[src/rtl/alu_share_arbiter_if.sv]
// Bundle between the ALU share arbiter, its two requesters,
// the shared ALU and the response consumer.
interface alu_share_arbiter_if #(
  parameter int WIDTH = 32
);
  logic             r0_valid;
  logic             r0_ready;
  logic [2:0]       r0_op;
  logic [WIDTH-1:0] r0_a;
  logic [WIDTH-1:0] r0_b;
  logic [4:0]       r0_sa;

  logic             r1_valid;
  logic             r1_ready;
  logic [2:0]       r1_op;
  logic [WIDTH-1:0] r1_a;
  logic [WIDTH-1:0] r1_b;
  logic [4:0]       r1_sa;

  logic [2:0]       alu_op;
  logic [WIDTH-1:0] alu_a;
  logic [WIDTH-1:0] alu_b;
  logic [4:0]       alu_sa;
  logic [WIDTH-1:0] alu_result;
  logic             alu_zero;

  logic             resp_valid;
  logic             resp_ready;
  logic             resp_id;
  logic [WIDTH-1:0] resp_result;
  logic             resp_zero;
  logic             resp_illegal;

  modport slave (
    input  r0_valid, r0_op, r0_a, r0_b, r0_sa,
    output r0_ready,
    input  r1_valid, r1_op, r1_a, r1_b, r1_sa,
    output r1_ready,
    output alu_op, alu_a, alu_b, alu_sa,
    input  alu_result, alu_zero,
    output resp_valid, resp_id, resp_result,
    output resp_zero, resp_illegal,
    input  resp_ready
  );

  modport master (
    output r0_valid, r0_op, r0_a, r0_b, r0_sa,
    input  r0_ready,
    output r1_valid, r1_op, r1_a, r1_b, r1_sa,
    input  r1_ready,
    input  alu_op, alu_a, alu_b, alu_sa,
    output alu_result, alu_zero,
    input  resp_valid, resp_id, resp_result,
    input  resp_zero, resp_illegal,
    output resp_ready
  );
endinterface

[src/rtl/alu_share_arbiter.sv]
// Two-requester arbiter for the shared combinational ALU.
// One op in flight: IDLE accepts, EXEC captures, RESP hands off.
module alu_share_arbiter #(
  parameter int WIDTH = 32,
  parameter int RR_EN = 1
) (
  input  logic                clk,
  input  logic                reset_n,
  alu_share_arbiter_if.slave  bus
);

  typedef enum logic [1:0] {
    IDLE = 2'd0,
    EXEC = 2'd1,
    RESP = 2'd2
  } state_t;

  state_t           state_q;
  state_t           state_d;
  logic             last_q;
  logic [2:0]       op_q;
  logic [WIDTH-1:0] a_q;
  logic [WIDTH-1:0] b_q;
  logic [4:0]       sa_q;
  logic             id_q;

  logic             res_id_q;
  logic [WIDTH-1:0] res_q;
  logic             res_zero_q;
  logic             res_ill_q;

  logic g0;
  logic g1;
  logic acc0;
  logic acc1;
  logic accept;
  logic illegal;

  // r0 wins unless r1 is also pending and r0 was granted last in RR mode
  always_comb begin
    g0 = bus.r0_valid &
         (~bus.r1_valid | (RR_EN == 0) | last_q);
    g1 = bus.r1_valid & ~g0;
  end

  assign acc0   = reset_n & (state_q == IDLE) & g0;
  assign acc1   = reset_n & (state_q == IDLE) & g1;
  assign accept = acc0 | acc1;

  assign bus.r0_ready = acc0;
  assign bus.r1_ready = acc1;

  assign illegal = (op_q[2:1] == 2'b11);

  assign bus.alu_op = op_q;
  assign bus.alu_a  = a_q;
  assign bus.alu_b  = b_q;
  assign bus.alu_sa = sa_q;

  assign bus.resp_valid   = (state_q == RESP);
  assign bus.resp_id      = res_id_q;
  assign bus.resp_result  = res_q;
  assign bus.resp_zero    = res_zero_q;
  assign bus.resp_illegal = res_ill_q;

  // state register
  always_ff @(posedge clk or negedge reset_n) begin
    if (!reset_n) state_q <= IDLE;
    else          state_q <= state_d;
  end

  // next-state: EXEC is always a single cycle
  always_comb begin
    state_d = state_q;
    unique case (state_q)
      IDLE: if (accept) state_d = EXEC;
      EXEC: state_d = RESP;
      RESP: if (bus.resp_ready) state_d = IDLE;
      default: state_d = IDLE;
    endcase
  end

  // issue registers and grant history, loaded on accept
  always_ff @(posedge clk or negedge reset_n) begin
    if (!reset_n) begin
      last_q <= 1'b1;
      op_q   <= '0;
      a_q    <= '0;
      b_q    <= '0;
      sa_q   <= '0;
      id_q   <= 1'b0;
    end else if (accept) begin
      last_q <= acc1;
      id_q   <= acc1;
      op_q   <= acc1 ? bus.r1_op : bus.r0_op;
      a_q    <= acc1 ? bus.r1_a  : bus.r0_a;
      b_q    <= acc1 ? bus.r1_b  : bus.r0_b;
      sa_q   <= acc1 ? bus.r1_sa : bus.r0_sa;
    end
  end

  // response capture; illegal ops ignore the ALU and report zero
  always_ff @(posedge clk or negedge reset_n) begin
    if (!reset_n) begin
      res_id_q   <= 1'b0;
      res_q      <= '0;
      res_zero_q <= 1'b0;
      res_ill_q  <= 1'b0;
    end else if (state_q == EXEC) begin
      res_id_q   <= id_q;
      res_q      <= illegal ? '0 : bus.alu_result;
      res_zero_q <= illegal | bus.alu_zero;
      res_ill_q  <= illegal;
    end
  end

endmodule

[src/flat_wrapper.sv]
// flat-port wrapper written by rule: the top's interface ports become plain ports
module alu_share_arbiter_flat 
#(
  parameter int WIDTH = 32,
  parameter int RR_EN = 1
)
  (clk, reset_n, bus_r0_valid, bus_r0_op, bus_r0_a, bus_r0_b, bus_r0_sa, bus_r0_ready, bus_r1_valid, bus_r1_op, bus_r1_a, bus_r1_b, bus_r1_sa, bus_r1_ready, bus_alu_op, bus_alu_a, bus_alu_b, bus_alu_sa, bus_alu_result, bus_alu_zero, bus_resp_valid, bus_resp_id, bus_resp_result, bus_resp_zero, bus_resp_illegal, bus_resp_ready);
  alu_share_arbiter_if #(.WIDTH(WIDTH)) bus_i ();
  input  logic clk;
  input  logic reset_n;
  input wire logic [$bits(bus_i.r0_valid)-1:0] bus_r0_valid;
  input wire logic [$bits(bus_i.r0_op)-1:0] bus_r0_op;
  input wire logic [$bits(bus_i.r0_a)-1:0] bus_r0_a;
  input wire logic [$bits(bus_i.r0_b)-1:0] bus_r0_b;
  input wire logic [$bits(bus_i.r0_sa)-1:0] bus_r0_sa;
  output wire logic [$bits(bus_i.r0_ready)-1:0] bus_r0_ready;
  input wire logic [$bits(bus_i.r1_valid)-1:0] bus_r1_valid;
  input wire logic [$bits(bus_i.r1_op)-1:0] bus_r1_op;
  input wire logic [$bits(bus_i.r1_a)-1:0] bus_r1_a;
  input wire logic [$bits(bus_i.r1_b)-1:0] bus_r1_b;
  input wire logic [$bits(bus_i.r1_sa)-1:0] bus_r1_sa;
  output wire logic [$bits(bus_i.r1_ready)-1:0] bus_r1_ready;
  output wire logic [$bits(bus_i.alu_op)-1:0] bus_alu_op;
  output wire logic [$bits(bus_i.alu_a)-1:0] bus_alu_a;
  output wire logic [$bits(bus_i.alu_b)-1:0] bus_alu_b;
  output wire logic [$bits(bus_i.alu_sa)-1:0] bus_alu_sa;
  input wire logic [$bits(bus_i.alu_result)-1:0] bus_alu_result;
  input wire logic [$bits(bus_i.alu_zero)-1:0] bus_alu_zero;
  output wire logic [$bits(bus_i.resp_valid)-1:0] bus_resp_valid;
  output wire logic [$bits(bus_i.resp_id)-1:0] bus_resp_id;
  output wire logic [$bits(bus_i.resp_result)-1:0] bus_resp_result;
  output wire logic [$bits(bus_i.resp_zero)-1:0] bus_resp_zero;
  output wire logic [$bits(bus_i.resp_illegal)-1:0] bus_resp_illegal;
  input wire logic [$bits(bus_i.resp_ready)-1:0] bus_resp_ready;
  assign bus_i.r0_valid = bus_r0_valid;
  assign bus_i.r0_op = bus_r0_op;
  assign bus_i.r0_a = bus_r0_a;
  assign bus_i.r0_b = bus_r0_b;
  assign bus_i.r0_sa = bus_r0_sa;
  assign bus_r0_ready = bus_i.r0_ready;
  assign bus_i.r1_valid = bus_r1_valid;
  assign bus_i.r1_op = bus_r1_op;
  assign bus_i.r1_a = bus_r1_a;
  assign bus_i.r1_b = bus_r1_b;
  assign bus_i.r1_sa = bus_r1_sa;
  assign bus_r1_ready = bus_i.r1_ready;
  assign bus_alu_op = bus_i.alu_op;
  assign bus_alu_a = bus_i.alu_a;
  assign bus_alu_b = bus_i.alu_b;
  assign bus_alu_sa = bus_i.alu_sa;
  assign bus_i.alu_result = bus_alu_result;
  assign bus_i.alu_zero = bus_alu_zero;
  assign bus_resp_valid = bus_i.resp_valid;
  assign bus_resp_id = bus_i.resp_id;
  assign bus_resp_result = bus_i.resp_result;
  assign bus_resp_zero = bus_i.resp_zero;
  assign bus_resp_illegal = bus_i.resp_illegal;
  assign bus_i.resp_ready = bus_resp_ready;
  alu_share_arbiter #(.WIDTH(WIDTH), .RR_EN(RR_EN)) u_core (.clk(clk), .reset_n(reset_n), .bus(bus_i));
endmodule
[config.mk]
export PLATFORM = ihp-sg13g2
export DESIGN_NAME = alu_share_arbiter_flat
export DESIGN_NICKNAME = d
export VERILOG_FILES = /design/src/rtl/alu_share_arbiter_if.sv /design/src/rtl/alu_share_arbiter.sv /design/src/flat_wrapper.sv
export SDC_FILE = /design/constraint.sdc
export NUM_CORES = 1
export LEC_CHECK = 0
export BUFFER_PORTS_ARGS = -buffer_cell sg13g2_buf_2
export CAP_MARGIN = 10
export CORE_MARGIN = 30
export CORE_UTILIZATION = 50
export DETAILED_ROUTE_END_ITERATION = 8
export PLACE_DENSITY_LB_ADDON = 0.05
export SYNTH_ARGS = -nofsm -noshare
export SYNTH_HDL_FRONTEND = slang
export SYNTH_SLANG_ARGS = --single-unit
export TNS_END_PERCENT = 100
[constraint.sdc]
create_clock -name clk -period 2.4 [get_ports clk]
set_input_delay 0.72 -clock clk [delete_from_list [all_inputs] [get_ports clk]]
set_output_delay 0.72 -clock clk [all_outputs]
set_load 0.02 [all_outputs]
==> impl_metrics.csv, run 1 <==
group,metric,value,unit
logic_synthesis,synth_nets,631,
clocking,cts_hold_buffers,0,
hold_path,holdPathStages,2,
die,initial_core_util,0.514,
sta,fin_hold_ws,284,ps
routing,wl_metal4,496,um
final_layout,final_util,0.684,
clocking,ctsHtreeMaxLevel,4,
sta,post-route-period-util,0.795,
routing,ant_nets,0,
run_status,failed_checks,"fanout limit",
placement,port_buffers,291,
final_layout,fin_nets,975,
power,power.density,592,nW/um^2
routing,drc,0,
global_route,grt_pass1_vias,4654,
placement,hpwl,22500,um
routing,first_pass_iters,4,
sta,finClkSkew,5.85,ps
routing,routed.top_layer,"Metal4",
routing,viasPerCell,5.45,
routing,via_count,4314,
final_layout,drive_above_1_share,0.395,
die,die_area,36800,um^2
logic_synthesis,ys_ff_latch,111,
job,cap_violations,0,
sta,drv_fanout,1,
sta,hold_viol,0,
die,die_h,192,um
routing,metal3_length,11700,um
global_route,grt_pass1_wl,36100,um
clocking,clk_latency,340,ps
logic_synthesis,syn_inst,449,
logic_synthesis,ys_types,20,
final_layout,num_antenna_cells,0,
worst_setup_path,criticalPathCategory,"primary input to output port",
clocking,postCtsSetupRepairBufs,0,
sta,tightest_slew,230,ps
sta,finalSetupTns,0,ps
clocking,cts_root_buffer,"buf_4",
clocking,clk_pin_slew_worst_paths,30,ps
worst_setup_path,cp-start-kind,"primary input",
logic_synthesis,syn_area,8690,um^2
logic_synthesis,synthTopCellsByArea,"dfrbpq_1 63%, a22oi_1 13%, o21ai_1 7.6%",
logic_synthesis,yosys.area.top_type,"dfrbpq_1",
clocking,cts_resized,0,
hold_path,hp-class,"register to register",
global_route,grt-ovfl-total,0,
die,die_w,192,um
routing,wl_metal2,14000,um
sta,finalMaxSlewViolations,0,
global_route,antenna_found_initial,0,
worst_setup_path,rr_worst_depth,8,
die,std_cell_rows,34,
clocking,cts_buffer_depth,2,
sta,fin_crit,1910,ps
die,tap_cells,0,
sta,setup_viol,0,
worst_setup_path,cp.arrival,1190,ps
final_layout,final_common_cell,"buf_2",
die,core_area,16900,um^2
final_layout,final_cell_mix,"291 x buf_2, 112 x inv_1, 111 x dfrbpq_1, 106 x a22oi_1, 73 x o21ai_1",
sta,fmax,524,MHz
global_route,grt_use_total,0.0917,
global_route,grt_max_degree,17,
clocking,cts_buffers,17,
sta,rsz0062_at_grt,"false",
sta,slew_headroom,0.908,
clocking,cts_tree,"done",
power,leakage,406,nW
final_layout,area.growth.synth_to_final,33.0,%
logic_synthesis,yosys_warnings,1,
power,ir_drop,0.0153,V
logic_synthesis,syn_area_per_cell,19.4,um^2
die,io_pins,292,
logic_synthesis,synth_top_area_frac,0.626,
routing,drt_iter0_drc,233,
placement,gp_congestion,0.627,
routing,wl_per_cell,33.1,um
worst_setup_path,worst_setup_path_end_kind,"output port",
worst_setup_path,required,1680,ps
final_layout,num-fill-cells,850,
logic_synthesis,ys_seq_area_frac,0.626,
worst_setup_path,worstPathMaxFanout,5,
clocking,clock-sinks,111,
run_status,status,"finished, violations left",
routing,wl,26200,um
cells by family after synthesis:
logic type	Yosys count	synth area share
buf+inv	142	0.143
compound gates	182	0.212
flops	111	0.626
simple gates	14	0.0182
critical path, cell delays in order:
cell,delay [ps]
buf_2,60
nand2b_2,90
nor4_2,160
buf_2,160
state kept, by name, summed over array words and instances, names as in the netlist:
register,cells
u_core.bus.alu_op,3
u_core.bus.resp_result,32
u_core.bus.alu_b,32
u_core.last_q,1
u_core.bus.alu_sa,5
u_core.bus.resp_illegal,1
u_core.id_q,1
u_core.bus.resp_zero,1
u_core.bus.alu_a,32
u_core.bus.resp_id,1
u_core.state_q,2
area by class of cell:
| cell class | count | area (um^2) | area share |
|---|---|---|---|
| multi-input combinational | 196 | 2010 | 0.174 |
| clock inverter | 1 | 5.44 | 0.000471 |
| clock buffer | 17 | 392 | 0.0339 |
| inverter | 112 | 611 | 0.0529 |
| timing repair buffer | 355 | 3100 | 0.269 |
| sequential | 111 | 5440 | 0.470 |
worst paths after layout:
path	startpoint	to	slack (ps)
min in group asynchronous	reset_n	u_core.bus.alu_b[8]	780
max reg2reg	u_core.state_q[1]	u_core.bus.alu_b[23]	870
min reg2reg	u_core.bus.resp_id	u_core.bus.resp_id	280
max in group asynchronous	reset_n	u_core.bus.alu_b[19]	840
max	reset_n	bus_r1_ready	490
min	u_core.bus.resp_id	u_core.bus.resp_id	280
metrics by stage:
| step | area [um^2] | std cells | setup slack [ps] | power [W] |
|---|---|---|---|---|
| 6_report | 11600 | 792 | 493 | 0.00685 |
| 5_1_grt | 11600 | 792 | 434 | 0.00718 |
| 4_1_cts | 11600 | 792 | 478 | 0.00691 |
| 3_5_place_dp | 11200 | 774 | 329 | 0.00598 |
| 3_3_place_gp | 11200 | 774 | 417 | 0.00594 |
| 2_1_floorplan | 8690 | 449 | 492 | 0.00499 |
per-layer routing:
| layer | track usage | vias to the layer above |
|---|---|---|
| Metal2 | 0.229 | 1949 |
| Metal4 | 0.00121 | 0 |
| Metal1 | - | 2307 |
| Metal3 | 0.145 | 58 |
| Metal5 | 0 | - |
report_power, final:
part / switching [W] / internal (W) / total [W]
Clock: 0.000418 / 0.000504 / 0.000922
Sequential: 0.000268 / 0.00363 / 0.00390
Combinational: 0.00123 / 0.000795 / 0.00203
cells in the mapped netlist:
master,number
nand2b_1,2
buf_1,7
inv_2,1
a21oi_2,1
nor2_1,2
a22oi_1,106
buf_4,1
buf_8,8
dfrbpq_1,111
o21ai_1,73
nand2b_2,1
buf_16,7
nand2_1,2
nor2b_1,2
inv_1,111
or3_1,2
and2_1,1
a21oi_1,2
buf_2,7
nor4_2,2
(Power assumes the default switching activity.)
==> run 2, diff against run 1 <==
- CORE_UTILIZATION: 50 -> 42
- clock period: 2.4 -> 1.7 ns (I/O delays scaled with it)
==> impl_metrics.csv, run 2 (synthesis results as in run 1) <==
group,metric,value,unit
routing,wl,27200,um
die,tap_cells,0,
die,core_area,20100,um^2
worst_setup_path,worst_path_max_delay_cell,"nor4_2",
sta,hold_viol,0,
hold_path,holdPathEnd,"u_core.bus.resp_id",
die,std_cell_rows,37,
clocking,cts_hold_buffers,0,
global_route,grt_pass1_wl,38400,um
final_layout,fin_nets,976,
power,ir_drop,0.00544,V
clocking,cts_tree,"done",
clocking,ctsHtreeMaxLevel,4,
worst_setup_path,worstPathMaxFanout,5,
worst_setup_path,reg2reg_to,"u_core.bus.alu_b[27]",
sta,tightest_slew,238,ps
routing,via_count,4337,
sta,fmax,621,MHz
sta,rsz0062_at_grt,"false",
run_status,status,"finished, violations left",
sta,slew_headroom,0.905,
die,die_w,204,um
global_route,grt_pass1_vias,4764,
power,leakage,594,nW
worst_setup_path,required,1190,ps
worst_setup_path,criticalPathCategory,"primary input to output port",
worst_setup_path,crit_chain,"buf_2, nand2b_2, nor4_2, buf_2",
final_layout,fin_area,12000,um^2
placement,hpwl,23300,um
routing,drc,0,
die,io_pins,292,
final_layout,num-fill-cells,1055,
placement,placed_area,11300,um^2
job,cap_violations,0,
clocking,clk_latency,300,ps
die,die_area,41600,um^2
die,die_h,204,um
hold_path,holdPathStages,2,
sta,setup_viol,0,
clocking,postCtsSetupRepairBufs,0,
hold_path,hp-class,"register to register",
hold_path,worstHoldStart,"u_core.bus.resp_id",
sta,fin_hold_ws,284,ps
worst_setup_path,cp-start-kind,"primary input",
global_route,grt_use_total,0.0852,
power,power,0.0106,W
clocking,cts_buffer_depth,2,
worst_setup_path,r2r-start,"u_core.state_q[1]",
final_layout,final_util,0.599,
power,power.density,877,nW/um^2
clocking,cts_resized,0,
sta,finalMaxSlewViolations,0,
routing,wl_per_cell,34.3,um
sta,finalSetupTns,0,ps
global_route,antenna_found_initial,0,
sta,fin_crit,1610,ps
routing,viasPerCell,5.47,
final_layout,drive_above_1_share,0.417,
worst_setup_path,worst_setup_path_end_kind,"output port",
final_layout,area.growth.synth_to_final,38.5,%
clocking,clk_pin_slew_worst_paths,30,ps
routing,drt_iter0_drc,188,
run_status,failed_checks,"fanout limit",
worst_setup_path,rr_worst_depth,6,
sta,post-route-period-util,0.947,
worst_setup_path,max_stage_delay,220,ps
final_layout,num_antenna_cells,0,
sta,drv_fanout,1,
clocking,clock-sinks,111,
placement,port_buffers,291,
clocking,cts_buffers,17,
clocking,cts_root_buffer,"buf_8",
worst_setup_path,rrSetupSlack,460,ps
final_layout,final_cell_mix,"303 x buf_2, 112 x inv_1, 111 x dfrbpq_1, 106 x a22oi_1, 73 x o21ai_1",
global_route,grt_max_degree,17,
routing,first_pass_iters,4,
routing,ant_nets,0,
worst_setup_path,worst_path_most_repeated_cell,"buf_2",
die,initial_core_util,0.433,
global_route,grt-ovfl-total,0,
final_layout,final_common_cell,"buf_2",
placement,gp_congestion,0.665,
worst_setup_path,cp.arrival,1100,ps
sta,finClkSkew,16.6,ps
[run 2: worst max path at each step]
stage	from	to	slack (ps)	cells after the start
6_report	reset_n	bus_r1_ready	90	4
5_1_grt	reset_n	bus_r1_ready	50	4
4_1_cts	reset_n	bus_r1_ready	70	4
3_5_place_dp	reset_n	u_core.bus.alu_b[27]	30	7
3_3_place_gp	reset_n	bus_r1_ready	100	4
2_1_floorplan	reset_n	bus_r1_ready	210	4
[run 2: final cells by class]
| cell class | instances | area (um^2) | share of cell area |
|---|---|---|---|
| clock buffers | 17 | 749 | 0.0623 |
| flip-flops and latches | 111 | 5440 | 0.452 |
| repair buffers | 356 | 3220 | 0.268 |
| clock inverters | 1 | 5.44 | 0.000452 |
| inverters | 112 | 611 | 0.0508 |
| multi-input cells | 196 | 2010 | 0.167 |
[run 2: metal layers]
layer / global-route usage / wire, um
Metal4: 0 / 294
Metal5: 0 / 0
Metal3: 0.145 / 13000
Metal2: 0.201 / 13900
[run 2: through the flow]
| step | setup slack (ps) | std cells |
|---|---|---|
| 3_5_place_dp | 35.0 | 775 |
| 2_1_floorplan | 212 | 449 |
| 5_1_grt | 46.3 | 793 |
| 4_1_cts | 74.4 | 793 |
| 6_report | 89.3 | 793 |
| 3_3_place_gp | 100 | 775 |
[run 2: where the power goes]
| part | internal (W) | switching, W | total (W) |
|---|---|---|---|
| combinational | 0.00116 | 0.00175 | 0.00291 |
| sequential | 0.00513 | 0.000377 | 0.00551 |
| clock | 0.00141 | 0.000721 | 0.00213 |
[run 2: critical path, delay by kind of cell]
kind | cells | cell delay, ps
and+or+nand+nor | 2 | 320
buffers and inverters | 2 | 270
==> run 3, diff against run 2 <==
- BUFFER_PORTS_ARGS: -buffer_cell sg13g2_buf_2 -> unset
- CORE_UTILIZATION: 42 -> 55
- DONT_BUFFER_PORTS: unset -> 1
==> impl_metrics.csv, run 3 (synthesis results as in run 1) <==
group,metric,value,unit
run_status,status,"finished, violations left",
run_status,failed_checks,"fanout limit",
die,core_area,15600,um^2
sta,setup_viol,0,
final_layout,multi_input_area,2010,um^2
final_layout,fin_nets,672,
sta,finalMaxSlewViolations,0,
clocking,cts_buffers,17,
sta,fin_crit,1620,ps
worst_setup_path,max_stage_delay,200,ps
global_route,grtUsagemetal4,0.00208,
sta,finClkSkew,5.15,ps
routing,viasPerCell,6.97,
worst_setup_path,rrSetupSlack,310,ps
worst_setup_path,criticalPathCategory,"register to output port",
die,initial_core_util,0.556,
global_route,grt_pass1_wl,31400,um
sta,fmax,619,MHz
placement,gp_congestion,0.618,
clocking,cts_hold_buffers,0,
worst_setup_path,crit_start,"u_core.state_q[1]",
global_route,grt_max_degree,113,
clocking,clock-sinks,111,
global_route,antenna_found_initial,0,
worst_setup_path,rr_worst_depth,8,
routing,wl,23000,um
sta,drv_fanout,1,
power,leakage,457,nW
sta,post-route-period-util,0.951,
worst_setup_path,reg2reg_to,"u_core.bus.alu_b[25]",
die,io_pins,292,
worst_setup_path,worst_path_max_delay_cell,"dfrbpq_1",
die,std_cell_rows,33,
global_route,grt_use_total,0.0874,
routing,via_count,3408,
clocking,cts_tree,"done",
die,die_area,34500,um^2
routing,wl_per_cell,47.1,um
sta,slew_headroom,0.885,
die,die_w,186,um
final_layout,final_common_cell,"inv_1",
global_route,busiest_layer,"Metal2",
hold_path,hp-class,"primary input to async pin",
global_route,metal3_usage,0.146,
worst_setup_path,path_delay_family,"simple AND/OR/NAND/NOR gates",
final_layout,num_antenna_cells,0,
worst_setup_path,cp.arrival,1110,ps
clocking,ctsHtreeMaxLevel,4,
worst_setup_path,worstPathMaxFanout,7,
sta,rsz0062_at_grt,"true",
placement,placed_area,8750,um^2
sta,hold_viol,0,
routing,first_pass_iters,4,
worst_setup_path,worst-path-buf-inv,2,
power,ir_drop,0.0116,V
die,tap_cells,0,
worst_setup_path,r2r-start,"u_core.state_q[1]",
clocking,cts_root_buffer,"buf_4",
placement,port_buffers,0,
worst_setup_path,required,1190,ps
final_layout,final_cell_mix,"112 x inv_1, 111 x dfrbpq_1, 106 x a22oi_1, 73 x o21ai_1, 27 x buf_1",
routing,drt_iter0_drc,194,
power,power.density,963,nW/um^2
worst_setup_path,cp-start-kind,"register",
final_layout,drive_above_1_share,0.0961,
global_route,grt_pass1_vias,3595,
clocking,clk_pin_slew_worst_paths,40,ps
final_layout,ff_latch_area,5440,um^2
placement,hpwl,19300,um
worst_setup_path,crit_chain,"nand2b_2, buf_2, nor4_2, buf_8",
clocking,clk_latency,330,ps
routing,drc,0,
final_layout,area.growth.synth_to_final,5.45,%
die,die_h,186,um
global_route,grt-ovfl-total,0,
sta,tightest_slew,289,ps
routing,ant_nets,0,
clocking,cts_buffer_depth,2,
final_layout,num-fill-cells,819,
final_layout,final_util,0.586,
global_route,metal2_usage,0.208,
final_layout,fin_area,9160,um^2
worst_setup_path,worst_setup_path_end_kind,"output port",
job,cap_violations,0,
==> run 3: worst max-delay path by stage <==
| stage | end | slack (ps) | cells after the start |
|---|---|---|---|
| after floorplan | bus_r1_ready | 210 | 4 |
| after global placement | u_core.bus.alu_a[30] | 20 | 7 |
| after detailed placement | u_core.bus.alu_b[3] | -50 | 7 |
| after CTS | bus_r1_ready | 40 | 4 |
| after global routing | bus_r1_ready | -70 | 4 |
| final | bus_r1_ready | 80 | 4 |
==> run 3: repair_timing <==
| action | CTS | global route |
|---|---|---|
| setup endpoints to repair | 0 | 2 |
| setup buffers | 0 | 2 |
| gates resized for setup | 0 | 2 |
| endpoints found under the hold margin | 0 | 0 |
==> run 3: power breakdown <==
part	total, W	internal (W)	switching (W)
Clock	0.00130	0.000712	0.000585
Combinational	0.00112	0.000541	0.000577
Sequential	0.00641	0.00514	0.00127
Total	0.00883	0.00639	0.00243
==> run 3: per-stage QoR <==
stage	setup TNS [ps]	total power (W)	std cells	worst slack, ps	hold WS (ps)
2_1_floorplan	0	0.00705	449	212	273
4_1_cts	0	0.00895	487	38.1	264
6_report	0	0.00883	489	83.9	279
3_5_place_dp	-377	0.00764	469	-48.8	302
5_1_grt	-68.8	0.00927	489	-68.8	247
3_3_place_gp	0	0.00761	469	19.3	299
==> run 3: routing by layer <==
metal | wire length [um] | vias up
Metal1 | - | 1706
Metal2 | 11400 | 1625
Metal3 | 10900 | 77
Metal4 | 725 | 0
Metal5 | 0 | -
==> run 3: area by class of cell <==
class                   count  share of cell area
clock buffers              17              0.0428
clock inverters             1            0.000594
inverters                 112              0.0667
multi-input cells         196               0.219
flip-flops and latches    111               0.593
repair buffers             52              0.0776
==> run 3: worst register-to-register path, delay by kind of cell (launching register included) <==
family,cells,stage delay (ps)
AND/OR/NAND/NOR,2,330
AO/OA/AOI/OAI,2,180
buffers and inverters,4,560
flip-flops,1,200
